**src/rtl/regfile_wb_arbiter.sv**
```systemverilog
// ============================================================================
// Module   : regfile_wb_arbiter
// Purpose  : Shares the register-file write port between core writeback and a
//            FIFO of CGRA results. Core has priority, with starvation relief.
//            Optional macro REGARB_STATS_EN adds saturating statistic outputs.
// Revision : 1.0 - initial release
// ============================================================================
`default_nettype none

module regfile_wb_arbiter #(
    parameter int DEPTH      = 4,
    parameter int STARVE_MAX = 8
) (
    input  logic                     clk_i,
    input  logic                     reset,
    input  logic                     core_we_i,
    input  logic [4:0]               core_rd_i,
    input  logic [31:0]              core_data_i,
    input  logic [3:0]               core_pos_i,
    output logic                     core_stall_o,
    input  logic                     cgra_valid_i,
    output logic                     cgra_ready_o,
    input  logic [4:0]               cgra_rd_i,
    input  logic [31:0]              cgra_data_i,
    input  logic [3:0]               cgra_pos_i,
    output logic                     RegWrite_o,
    output logic [4:0]               RDaddr_o,
    output logic [31:0]              RDdata_o,
    output logic [3:0]               is_pos_o,
    output logic [31:0]              pend_o,
    output logic [$clog2(DEPTH):0]   fifo_count_o
`ifdef REGARB_STATS_EN
    ,
    output logic [15:0]              stat_core_o,
    output logic [15:0]              stat_cgra_o,
    output logic [15:0]              stat_squash_o,
    output logic [15:0]              stat_stall_o
`endif
);

    localparam int AW = $clog2(DEPTH);
    localparam int CW = AW + 1;
    localparam int SW = $clog2(STARVE_MAX + 1);

    logic [4:0]       r_rd   [DEPTH];
    logic [31:0]      r_dat  [DEPTH];
    logic [3:0]       r_ps   [DEPTH];
    logic [DEPTH-1:0] r_vld;
    logic [AW-1:0]    r_wptr;
    logic [AW-1:0]    r_rptr;
    logic [CW-1:0]    r_count;
    logic [SW-1:0]    r_cnt;
    logic             r_stall;
    logic             r_we;
    logic [4:0]       r_addr;
    logic [31:0]      r_data;
    logic [3:0]       r_pos;

    logic             w_ready;
    logic             w_head_occ;
    logic             w_any_vld;
    logic             w_core_grant;
    logic             w_pop;
    logic             w_head_wr;
    logic             w_push;
    logic [SW-1:0]    w_cnt_inc;
    logic [DEPTH-1:0] w_vld_next;
    logic [31:0]      w_pend;

    assign w_ready      = (r_count < CW'(DEPTH));
    assign w_head_occ   = (r_count != '0);
    assign w_any_vld    = |r_vld;
    // During the stall cycle the core is never granted, even with nothing to drain.
    assign w_core_grant = !r_stall && core_we_i;
    assign w_pop        = w_head_occ && (r_stall || !core_we_i);
    assign w_head_wr    = w_pop && r_vld[r_rptr];
    assign w_push       = cgra_valid_i && w_ready && (cgra_rd_i != 5'd0);
    assign w_cnt_inc    = r_cnt + SW'(1);

    // Squash precedes the push so a same-cycle CGRA result for the same rd stays valid.
    always_comb begin
        w_vld_next = r_vld;
        if (w_core_grant && (core_rd_i != 5'd0)) begin
            for (int i = 0; i < DEPTH; i++) begin
                if (r_rd[i] == core_rd_i) begin
                    w_vld_next[i] = 1'b0;
                end
            end
        end
        if (w_pop) begin
            w_vld_next[r_rptr] = 1'b0;
        end
        if (w_push) begin
            w_vld_next[r_wptr] = 1'b1;
        end
    end

    always_comb begin
        w_pend = '0;
        for (int i = 0; i < DEPTH; i++) begin
            if (r_vld[i]) begin
                w_pend[r_rd[i]] = 1'b1;
            end
        end
    end

    always_ff @(posedge clk_i) begin
        if (reset) begin
            r_vld   <= '0;
            r_wptr  <= '0;
            r_rptr  <= '0;
            r_count <= '0;
            r_cnt   <= '0;
            r_stall <= 1'b0;
            r_we    <= 1'b0;
            r_addr  <= '0;
            r_data  <= '0;
            r_pos   <= '0;
        end else begin
            if (w_push) begin
                r_rd[r_wptr]  <= cgra_rd_i;
                r_dat[r_wptr] <= cgra_data_i;
                r_ps[r_wptr]  <= cgra_pos_i;
            end
            r_vld   <= w_vld_next;
            r_wptr  <= r_wptr + AW'(w_push);
            r_rptr  <= r_rptr + AW'(w_pop);
            r_count <= r_count + CW'(w_push) - CW'(w_pop);

            if (w_core_grant) begin
                r_we   <= (core_rd_i != 5'd0);
                r_addr <= core_rd_i;
                r_data <= core_data_i;
                r_pos  <= core_pos_i;
            end else if (w_head_wr) begin
                r_we   <= 1'b1;
                r_addr <= r_rd[r_rptr];
                r_data <= r_dat[r_rptr];
                r_pos  <= r_ps[r_rptr];
            end else begin
                r_we   <= 1'b0;
            end

            if (w_core_grant && w_any_vld) begin
                if (w_cnt_inc == SW'(STARVE_MAX)) begin
                    r_cnt   <= '0;
                    r_stall <= 1'b1;
                end else begin
                    r_cnt   <= w_cnt_inc;
                    r_stall <= 1'b0;
                end
            end else begin
                r_cnt   <= '0;
                r_stall <= 1'b0;
            end
        end
    end

    assign core_stall_o = r_stall;
    assign cgra_ready_o = w_ready;
    assign RegWrite_o   = r_we;
    assign RDaddr_o     = r_addr;
    assign RDdata_o     = r_data;
    assign is_pos_o     = r_pos;
    assign pend_o       = w_pend;
    assign fifo_count_o = r_count;

`ifdef REGARB_STATS_EN
    logic [15:0] r_st_core;
    logic [15:0] r_st_cgra;
    logic [15:0] r_st_squash;
    logic [15:0] r_st_stall;

    always_ff @(posedge clk_i) begin
        if (reset) begin
            r_st_core   <= '0;
            r_st_cgra   <= '0;
            r_st_squash <= '0;
            r_st_stall  <= '0;
        end else begin
            if (w_core_grant && (core_rd_i != 5'd0) && (r_st_core != 16'hFFFF)) begin
                r_st_core <= r_st_core + 16'd1;
            end
            if (w_head_wr && (r_st_cgra != 16'hFFFF)) begin
                r_st_cgra <= r_st_cgra + 16'd1;
            end
            if (w_pop && !r_vld[r_rptr] && (r_st_squash != 16'hFFFF)) begin
                r_st_squash <= r_st_squash + 16'd1;
            end
            if (r_stall && (r_st_stall != 16'hFFFF)) begin
                r_st_stall <= r_st_stall + 16'd1;
            end
        end
    end

    assign stat_core_o   = r_st_core;
    assign stat_cgra_o   = r_st_cgra;
    assign stat_squash_o = r_st_squash;
    assign stat_stall_o  = r_st_stall;
`endif

endmodule

`default_nettype wire

```
**config.mk**
```make
export PLATFORM = ihp-sg13g2
export DESIGN_NAME = regfile_wb_arbiter
export DESIGN_NICKNAME = d
export VERILOG_FILES = /design/src/rtl/regfile_wb_arbiter.sv
export SDC_FILE = /design/constraint.sdc
export NUM_CORES = 1
export LEC_CHECK = 0
export ABC_CLOCK_PERIOD_IN_PS = 1100
export BUFFER_PORTS_ARGS = -buffer_cell sg13g2_buf_2
export CORE_MARGIN = 35
export CORE_UTILIZATION = 52
export DETAILED_ROUTE_END_ITERATION = 10
export PLACE_DENSITY = 0.87
export SLEW_MARGIN = 10
export SYNTH_ARGS = -nofsm -noshare
export SYNTH_HDL_FRONTEND = slang
export SYNTH_SLANG_ARGS = --single-unit
```
**constraint.sdc**
```tcl
create_clock -name clk_i -period 1.1 [get_ports clk_i]
set_input_delay 0.11 -clock clk_i [delete_from_list [all_inputs] [get_ports clk_i]]
set_output_delay 0.11 -clock clk_i [all_outputs]
set_load 0.01 [all_outputs]
```
==> results of run 1 <==
-- logic make-up after synthesis --
logic type      count (synthesis)  synth area share
buf+inv                       130            0.0535
flops                         222             0.530
xor+xnor                       24            0.0170
mux                           207             0.224
compound gates                128            0.0636
simple gates                  259             0.112
other cells                     1          0.000354
-- registers in the layout (all words and copies together) (netlist names) --
signal	count
r_rptr	2
r_ps	16
RDdata_o	32
RegWrite_o	1
core_stall_o	1
is_pos_o	4
r_vld	4
r_wptr	2
r_rd	20
r_cnt	4
fifo_count_o	3
RDaddr_o	5
r_dat	128
-- final timing paths --
check | to | slack (ns)
max | r_dat[1][13] | -0.18
min | r_dat[3][14] | 0.02
max reg2reg | r_dat[1][13] | -0.18
min reg2reg | core_stall_o | 0.27
-- layout make-up --
| cell class | instances | area [um^2] | area share |
|---|---|---|---|
| Clock buffer | 33 | 1390 | 0.0477 |
| Tie cell | 222 | 1610 | 0.0553 |
| Multi-Input combinational cell | 618 | 9380 | 0.322 |
| Inverter | 14 | 87.1 | 0.00299 |
| Sequential cell | 222 | 10900 | 0.375 |
| Clock inverter | 1 | 7.26 | 0.000249 |
| Timing Repair Buffer | 389 | 5720 | 0.197 |
-- worst reg2reg max path, stage delays in order (launching register included) --
cell	delay (ns)
dfrbpq_2	0.19
nand2b_2	0.12
buf_2	0.09
a21oi_2	0.14
nand4_1	0.14
buf_2	0.13
buf_16	0.11
buf_16	0.09
mux2_1	0.14
-- cell usage after synthesis --
master,n,area share
a22oi_1,68,0.036
nor2b_1,21,0.0093
inv_1,14,0.0037
o21ai_1,46,0.020
buf_4,16,0.011
nor3_1,87,0.038
and3_1,13,0.0080
a21o_1,2,0.0012
nand2b_1,2,0.00088
nor4_1,5,0.0027
nand2_1,39,0.014
mux4_1,42,0.078
tiehi,1,0.00035
xor2_1,10,0.0071
xnor2_1,14,0.0099
or3_1,1,0.00062
a21oi_2,1,0.00071
a221oi_1,2,0.0014
nand3b_1,1,0.00062
buf_8,2,0.0023
or4_1,1,0.00071
nor4_2,2,0.0021
a21oi_1,9,0.0040
nor2_1,47,0.017
dfrbpq_1,222,0.53
nand4_1,6,0.0032
nand3_1,15,0.0066
and2_1,19,0.0084
mux2_1,165,0.15
buf_1,81,0.029
buf_2,17,0.0075
-- what timing repair did --
item,in CTS,in global routing
setup buffers,37,31
setup endpoints to repair,234,244
hold endpoints to repair,9,9
resized for setup,218,113
pin swaps,62,81
cloned,0,0
hold buffers,6,6
-- layer usage --
| layer | routed length [um] | global-route usage | vias up |
|---|---|---|---|
| Metal5 | 116 | 0 | - |
| Metal4 | 4040 | 0.00570 | 18 |
| Metal3 | 23500 | 0.143 | 549 |
| Metal1 | - | - | 4568 |
| Metal2 | 27900 | 0.221 | 4626 |
-- metrics by stage --
step           area [um^2]   util
2_1_floorplan        22200      -
3_3_place_gp         24500  0.642
3_5_place_dp         24500  0.642
4_1_cts              27900  0.729
5_1_grt              29100  0.762
6_report             29100  0.762
-- power groups by stage --
stage	Clock [mW]	Combinational (mW)	Sequential, mW
floorplan	0	2.50	13.8
global placement	0	3.14	14.2
detailed placement	0	3.26	14.3
CTS	6.30	3.78	14.2
global route	6.62	4.56	14.4
finish	6.34	4.30	14.3
==> impl_metrics.py, run 1 <==
metrics = {
    "floorplanning": {
        "tapcell.inserted": 0,
        "rows": 51,
        "die_area_mm2": 0.0722,
        "die_x_um": 269,
        "initial_utilization": 0.537,
        "pin_count": 165,
        "die-height_um": 269,
        "core-area_mm2": 0.0382,
    },
    "synth": {
        "yosysSeqAreaShare": 0.530,
        "synthCells": 971,
        "synth-seq-cells": 222,
        "yosys_warnings": 1,
        "synth_cell_type_count": 31,
        "syn_area_per_cell_um2": 21.1,
        "netlist_area_mm2": 0.0205,
    },
    "clock_network": {
        "path_clk_slew_ns": 0.03,
        "cts_tree": "built",
        "h-tree-depth": 2,
        "clockBufferDepth": 3,
        "clock_sinks": 222,
        "clock_latency_ns": 0.31,
        "clockRootBuffer": "buf_8",
        "cts_made_buffers": 33,
    },
    "job": {
        "maxCapViolations": 0,
    },
    "cells_and_area": {
        "final_cell_mix": "tiehi (222), dfrbpq_1 (197), buf_2 (193), mux2_1 (165), buf_1 (89)",
        "diodes": 0,
        "drive_gt1_frac": 0.345,
        "area_growth_pct": 41.8,
        "fin_nets": 1586,
        "fill_cells": 1326,
        "fin_cells": 1499,
        "final_common_cell": "tiehi",
    },
    "placement": {
        "placed_cells": 1390,
        "place_congestion": 0.564,
        "dpl_worst_slack_ns": -0.143,
        "dpl.hpwl_um": 37400,
        "portBuffers": 164,
    },
    "critical_path": {
        "path_delay_family": "buffers and inverters",
        "path_class": "flop to flop",
        "crit_path_start_kind": "flop",
        "cp_max_fo": 8,
        "critPathLaunch": "fifo_count_o[2]",
        "rr_startpoint": "fifo_count_o[2]",
        "cp_slowest_stage_delay_ns": 0.19,
        "reg2regPathDepth": 8,
        "path_buf_inv": 4,
        "critPathSlowestCell": "dfrbpq_2",
        "crit_chain": "nand2b_2, buf_2, a21oi_2, nand4_1, buf_2, buf_16, buf_16, mux2_1",
        "worstPathArrival_ns": 1.46,
        "cp-end-kind": "flop",
        "crit_required_ns": 1.28,
        "cp.depth": 8,
    },
    "timing": {
        "grt_setup_unrepaired": "yes",
        "setup_viol": 241,
        "clock_skew_ns": 0.0134,
        "hold_viol": 0,
        "fin_crit_ns": 1.28,
        "drv_fanout": 0,
        "holdWs_ns": 0.0201,
        "slew-limit-headroom": 0.894,
        "slew_violations": 0,
        "setup_ws_ns": -0.181,
        "finalCritPeriodShare": 1.16,
        "max_freq_mhz": 780,
        "tns_ns": -28.48,
        "worstMarginPinSlew_ns": 0.266,
    },
    "power_and_ir_drop": {
        "power_mw": 24.9,
        "seq_power_share": 0.574,
        "vdd_drop_max_uv": 24200,
        "p_int_mw": 19.9,
        "leakagePower_nw": 877,
        "p_sw_mw": 5.08,
        "clockPowerShare": 0.254,
        "power_frac_comb": 0.172,
        "swShare": 0.204,
        "powerDensity_mw_per_mm2": 857,
    },
    "drt": {
        "drt-initial-drc-count": 843,
        "routed_wl_um": 55500,
        "dr.pass1.iters": 5,
        "drtAntennaViolNets": 0,
        "route.detailed.drc": 0,
        "via_count": 9761,
        "wl_per_cell_um": 37.0,
        "via_per_inst": 6.51,
    },
    "hold_path": {
        "hold_path.class": "primary input to flop",
        "hp-start": "cgra_data_i[14]",
        "hold_depth": 2,
    },
    "global_route": {
        "grt_pass1_vias": 9791,
        "grt_max_degree": 9,
        "antenna_found_initial": 0,
        "grt_usage": 0.0906,
        "overflow": 0,
        "grt_pass1_wl_um": 76000,
    },
    "status": {
        "violations": "setup timing",
        "status": "finished with violations",
    },
}
(Power assumes the default switching activity.)
==> run 2, diff against run 1 <==
--- a/config.mk
+++ b/config.mk
@@ -10,7 +10,7 @@
 export CORE_MARGIN = 35
 export CORE_UTILIZATION = 52
 export DETAILED_ROUTE_END_ITERATION = 10
-export PLACE_DENSITY = 0.87
+export PLACE_DENSITY = 0.88
 export SLEW_MARGIN = 10
 export SYNTH_ARGS = -nofsm -noshare
 export SYNTH_HDL_FRONTEND = slang
==> run 2 against run 1 <==
The flow still finishes with violations (setup timing); clock power decreased by 0.8%; final area fell by 4.0%; sequential power about the same; largest power group unchanged; clock skew fell by 0.0040 ns.
==> impl_metrics.py, run 2 (same netlist as run 1, synthesis figures left out) <==
metrics = {
    "status": {
        "status": "finished with violations",
        "violations": "setup timing",
    },
    "hold_path": {
        "hp-start": "cgra_pos_i[2]",
        "hold_end": "r_ps[2][2]",
        "hold_depth": 2,
        "hold_path.class": "primary input to flop",
    },
    "cells_and_area": {
        "multiInputGateArea_mm2": 0.00889,
        "diodes": 0,
        "drive_gt1_frac": 0.281,
        "regMostFlops": "r_dat",
        "final_cell_mix": "tiehi (222), buf_2 (204), dfrbpq_1 (197), mux2_1 (165), buf_1 (73)",
        "fin_area_mm2": 0.0279,
        "fin_nets": 1571,
        "fill_cells": 1457,
        "final_common_cell": "tiehi",
        "fin_cells": 1484,
        "largest_reg_flops": 128,
        "area_growth_pct": 36.1,
        "seqCellArea_mm2": 0.0109,
    },
    "power_and_ir_drop": {
        "clockPowerShare": 0.258,
        "powerDensity_mw_per_mm2": 872,
        "p_sw_mw": 4.78,
        "leakagePower_nw": 916,
        "power_frac_comb": 0.154,
        "seq_power_share": 0.588,
        "p_int_mw": 19.6,
        "vdd_drop_max_uv": 18400,
        "swShare": 0.196,
    },
    "drt": {
        "drtAntennaViolNets": 0,
        "wl_per_cell_um": 34.4,
        "routed_wl_um": 51100,
        "drt-initial-drc-count": 791,
        "dr.pass1.iters": 5,
        "via_count": 9280,
        "via_per_inst": 6.25,
        "route.detailed.drc": 0,
    },
    "placement": {
        "place_congestion": 0.555,
        "dpl.hpwl_um": 37100,
        "placed_cells": 1389,
        "portBuffers": 164,
        "placed_area_mm2": 0.0244,
    },
    "floorplanning": {
        "core-area_mm2": 0.0382,
        "rows": 51,
        "tapcell.inserted": 0,
        "initial_utilization": 0.537,
        "die_area_mm2": 0.0722,
        "die-height_um": 269,
        "pin_count": 165,
        "die_x_um": 269,
    },
    "global_route": {
        "grt_pass1_wl_um": 70100,
        "grt_pass1_vias": 9193,
        "antenna_found_initial": 0,
        "busiest_layer": "Metal2",
        "grt_max_degree": 9,
        "grt_usage": 0.0834,
        "overflow": 0,
        "metal2_usage": 0.200,
        "grt.metal4_usage": 0.00460,
        "metal3_usage": 0.136,
    },
    "critical_path": {
        "path_class": "flop to flop",
        "cp.depth": 7,
        "worstPathArrival_ns": 1.41,
        "cp_slowest_stage_delay_ns": 0.22,
        "path_delay_family": "simple AND/OR/NAND/NOR gates",
        "crit_chain": "buf_1, mux4_1, and3_2, buf_8, buf_8, nor3_1, nor3_1",
        "rr_startpoint": "r_vld[0]",
        "cp-end-kind": "flop",
        "rrSetupSlack_ns": -0.16,
        "crit_required_ns": 1.24,
        "reg2regPathDepth": 7,
        "critPathSlowestCell": "mux4_1",
        "path_buf_inv": 3,
        "crit_path_start_kind": "flop",
        "reg2reg_to": "RDdata_o[16]",
        "cp_max_fo": 6,
    },
    "clock_network": {
        "clockBufferDepth": 3,
        "cts_tree": "built",
        "clock_latency_ns": 0.30,
        "clockRootBuffer": "buf_8",
        "clock_sinks": 222,
        "cts_made_buffers": 33,
        "path_clk_slew_ns": 0.03,
        "h-tree-depth": 2,
    },
    "timing": {
        "setup_ws_ns": -0.162,
        "drv_fanout": 0,
        "grt_setup_unrepaired": "yes",
        "slew-limit-headroom": 0.845,
        "setup_viol": 207,
        "slew_violations": 0,
        "clock_skew_ns": 0.00941,
        "max_freq_mhz": 792,
        "hold_viol": 0,
        "fin_crit_ns": 1.26,
        "finalCritPeriodShare": 1.15,
        "worstMarginPinSlew_ns": 0.388,
    },
    "job": {
        "maxCapViolations": 0,
    },
}
## run 2: area by class of cell
cell class	instances	area share
clock buffers	33	0.0497
clock inverters	1	0.000260
multi-input cells	618	0.318
repair buffers	374	0.181
tie cells	222	0.0577
flip-flops and latches	222	0.391
inverters	14	0.00279
## run 2: power by group through the flow
stage	Sequential [mW]	Combinational (mW)	Clock (mW)
finish	14.3	3.75	6.29
floorplan	13.8	2.50	0
global placement	14.2	3.09	0
detailed placement	14.3	3.20	0
CTS	14.3	3.46	6.31
global route	14.5	3.98	6.58
## run 2: how the worst max path moves through the flow
stage                    start            to  slack, ns
4_1_cts               r_vld[3]    pend_o[16]      -0.14
3_5_place_dp      cgra_rd_i[3]  r_dat[1][18]      -0.10
5_1_grt               r_vld[2]    pend_o[10]      -0.22
6_report              r_vld[0]  RDdata_o[16]      -0.16
3_3_place_gp      cgra_rd_i[3]  r_dat[1][28]      -0.09
2_1_floorplan  fifo_count_o[2]  r_dat[3][21]      -0.08
## run 2: timing repair
item                       CTS  global route
setup buffers               23            27
hold buffers                 4            13
gates resized for setup    127            81
pin swaps                   39            23
hold endpoints to repair     5            18
cloned                       0             0
setup endpoints to repair  216           236
## run 2: per-stage QoR
| step | setup WS, ns | power (mW) | TNS [ns] | hold WS [ns] | utilization |
|---|---|---|---|---|---|
| floorplan | -0.0846 | 16.3 | -2.25 | 0.234 | - |
| global placement | -0.0930 | 17.3 | -7.39 | 0.246 | 0.639 |
| detailed placement | -0.102 | 17.5 | -10.18 | 0.252 | 0.639 |
| CTS | -0.138 | 24.0 | -4.31 | 0.000220 | 0.702 |
| global route | -0.224 | 25.0 | -25.74 | -0.00531 | 0.731 |
| finish | -0.162 | 24.4 | -11.52 | 0.0275 | 0.731 |
## run 2: metal layers
metal | vias up | wire length, um
Metal1 | 4533 | -
Metal3 | 455 | 22100
Metal5 | - | 22
Metal4 | 6 | 3250
Metal2 | 4286 | 25700
==> run 3, diff against run 2 <==
--- a/config.mk
+++ b/config.mk
@@ -7,6 +7,7 @@
 export LEC_CHECK = 0
 export ABC_CLOCK_PERIOD_IN_PS = 1100
 export BUFFER_PORTS_ARGS = -buffer_cell sg13g2_buf_2
+export CORE_ASPECT_RATIO = 0.6
 export CORE_MARGIN = 35
 export CORE_UTILIZATION = 52
 export DETAILED_ROUTE_END_ITERATION = 10
==> run 3 against run 2 <==
The flow still finishes with violations (setup timing); final area grew 0.65%; sequential share of layout area shrank 0.30 points; via count grew 3.7%; flip-flop and latch count is the same; clock power grew 2%; register-to-register slack gained 0.02 ns; first-iteration DRC count shrank 2.1%; critical path depth is the same; die area grew 1.3%; power grew 1.5%; sequential power is essentially flat; clock skew grew 0.011 ns; critical path type is now flop to primary output; critical endpoint is now pend_o[20]; largest power group unchanged.
==> impl_metrics.py, run 3 (same netlist as run 1, synthesis figures left out) <==
metrics = {
    "status": {
        "status": "finished with violations",
        "violations": "setup timing",
    },
    "cells_and_area": {
        "final_common_cell": "tiehi",
        "seqCellArea_mm2": 0.0109,
        "fin_cells": 1469,
        "diodes": 0,
        "area_growth_pct": 37.0,
        "regMostFlops": "r_dat",
        "final_util": 0.744,
        "fill_cells": 1331,
        "fin_nets": 1556,
        "fin_area_mm2": 0.0281,
        "largest_reg_flops": 128,
        "drive_gt1_frac": 0.291,
        "multiInputGateArea_mm2": 0.00893,
        "final_cell_mix": "tiehi (222), dfrbpq_1 (204), buf_2 (192), mux2_1 (165), buf_1 (75)",
    },
    "floorplanning": {
        "die_x_um": 327,
        "pin_count": 165,
        "initial_utilization": 0.543,
        "tapcell.inserted": 0,
        "die-height_um": 224,
        "rows": 39,
        "die_area_mm2": 0.0731,
        "core-area_mm2": 0.0378,
    },
    "timing": {
        "setup_viol": 227,
        "max_freq_mhz": 735,
        "clock_skew_ns": 0.0200,
        "fin_crit_ns": 1.36,
        "setup_ws_ns": -0.261,
        "drv_fanout": 0,
        "worstMarginPinSlew_ns": 0.218,
        "finalCritPeriodShare": 1.24,
        "holdWs_ns": 0.0202,
        "grt_setup_unrepaired": "yes",
        "hold_viol": 0,
        "slew_violations": 0,
        "slew-limit-headroom": 0.913,
    },
    "drt": {
        "wl_per_cell_um": 38.6,
        "drtAntennaViolNets": 0,
        "via_per_inst": 6.55,
        "drt-initial-drc-count": 774,
        "route.detailed.drc": 0,
        "via_count": 9624,
        "routed_wl_um": 56600,
        "dr.pass1.iters": 5,
    },
    "hold_path": {
        "hold_depth": 3,
        "hold_path.class": "primary input to flop",
        "hp-start": "core_data_i[7]",
        "hold_end": "RDdata_o[7]",
    },
    "placement": {
        "place_congestion": 0.563,
        "placed_cells": 1392,
        "dpl_worst_slack_ns": -0.104,
        "dpl.hpwl_um": 38200,
        "placed_area_mm2": 0.0245,
        "portBuffers": 164,
    },
    "critical_path": {
        "rrSetupSlack_ns": -0.14,
        "cp-end-kind": "primary output",
        "worstPathArrival_ns": 1.25,
        "reg2reg_to": "is_pos_o[2]",
        "crit_required_ns": 0.99,
        "reg2regPathDepth": 7,
        "cp_max_fo": 8,
        "path_class": "flop to primary output",
        "rr_startpoint": "r_vld[2]",
        "crit_path_start_kind": "flop",
    },
    "global_route": {
        "grt_pass1_vias": 9394,
        "overflow": 0,
        "antenna_found_initial": 0,
        "grt_pass1_wl_um": 75200,
        "grt_usage": 0.0876,
        "grt_max_degree": 9,
    },
    "clock_network": {
        "cts_tree": "built",
        "cts_made_buffers": 33,
        "clockBufferDepth": 3,
        "clock_latency_ns": 0.31,
        "path_clk_slew_ns": 0.03,
        "clock_sinks": 222,
        "h-tree-depth": 2,
        "clockRootBuffer": "buf_8",
    },
    "power_and_ir_drop": {
        "leakagePower_nw": 904,
        "vdd_drop_max_uv": 11400,
        "powerDensity_mw_per_mm2": 879,
    },
    "job": {
        "maxCapViolations": 0,
    },
}
[run 3: cell count changes in the layout (fill, tap and decap cells not counted), moves of 9 or more]
cell,change
buf_16,+14
buf_2,-12
buf_8,-9
dlygate4sd3_1,-17
nor2_1,-13
nor2_2,+13
[run 3: cell type report]
type	count	area share
inverter	14	0.00284
tie	222	0.0573
timing repair buffer	359	0.185
clock inverter	1	0.000258
clock buffer	33	0.0494
multi-input combinational	618	0.317
sequential	222	0.388
[run 3: per-stage QoR]
| stage | TNS, ns | power (mW) |
|---|---|---|
| 2_1_floorplan | -2.25 | 16.3 |
| 3_3_place_gp | -7.51 | 17.4 |
| 3_5_place_dp | -8.70 | 17.6 |
| 4_1_cts | -4.27 | 24.1 |
| 5_1_grt | -32.11 | 25.3 |
| 6_report | -16.32 | 24.7 |
[run 3: what timing repair did]
| action | in CTS | in global routing |
|---|---|---|
| setup buffers | 19 | 26 |
| pin swaps | 42 | 25 |
| endpoints found under the setup margin | 198 | 243 |
| gates cloned | 0 | 0 |
| resized for setup | 120 | 108 |
| hold buffers | 0 | 0 |
[run 3: critical path, stage by stage, from the launching register on]
cell	delay [ns]
dfrbpq_2	0.20
buf_8	0.08
nor2b_2	0.12
nor2b_2	0.15
buf_8	0.10
a22oi_1	0.09
nand2_1	0.09
buf_2	0.11
[run 3: worst max path at each step]
| stage | start | end | cells past startpoint |
|---|---|---|---|
| floorplan | fifo_count_o[2] | r_dat[3][21] | 7 |
| global placement | cgra_rd_i[3] | r_dat[0][22] | 7 |
| detailed placement | cgra_rd_i[3] | r_dat[0][4] | 7 |
| CTS | r_vld[2] | pend_o[0] | 7 |
| global route | r_vld[2] | pend_o[4] | 7 |
| finish | r_vld[1] | pend_o[20] | 7 |
[run 3: routing by layer]
layer | GRT usage | routed length [um] | up-vias
Metal2 | 0.206 | 27800 | 4487
Metal5 | 0 | 416 | -
Metal4 | 0.00131 | 3860 | 53
Metal3 | 0.148 | 24500 | 592
Metal1 | - | - | 4492
[run 3: power by group]
group | total [mW] | switching [mW] | internal, mW
clock | 6.39 | 2.37 | 4.02
combinational | 3.96 | 1.76 | 2.20
sequential | 14.4 | 0.992 | 13.4
total | 24.7 | 5.12 | 19.6
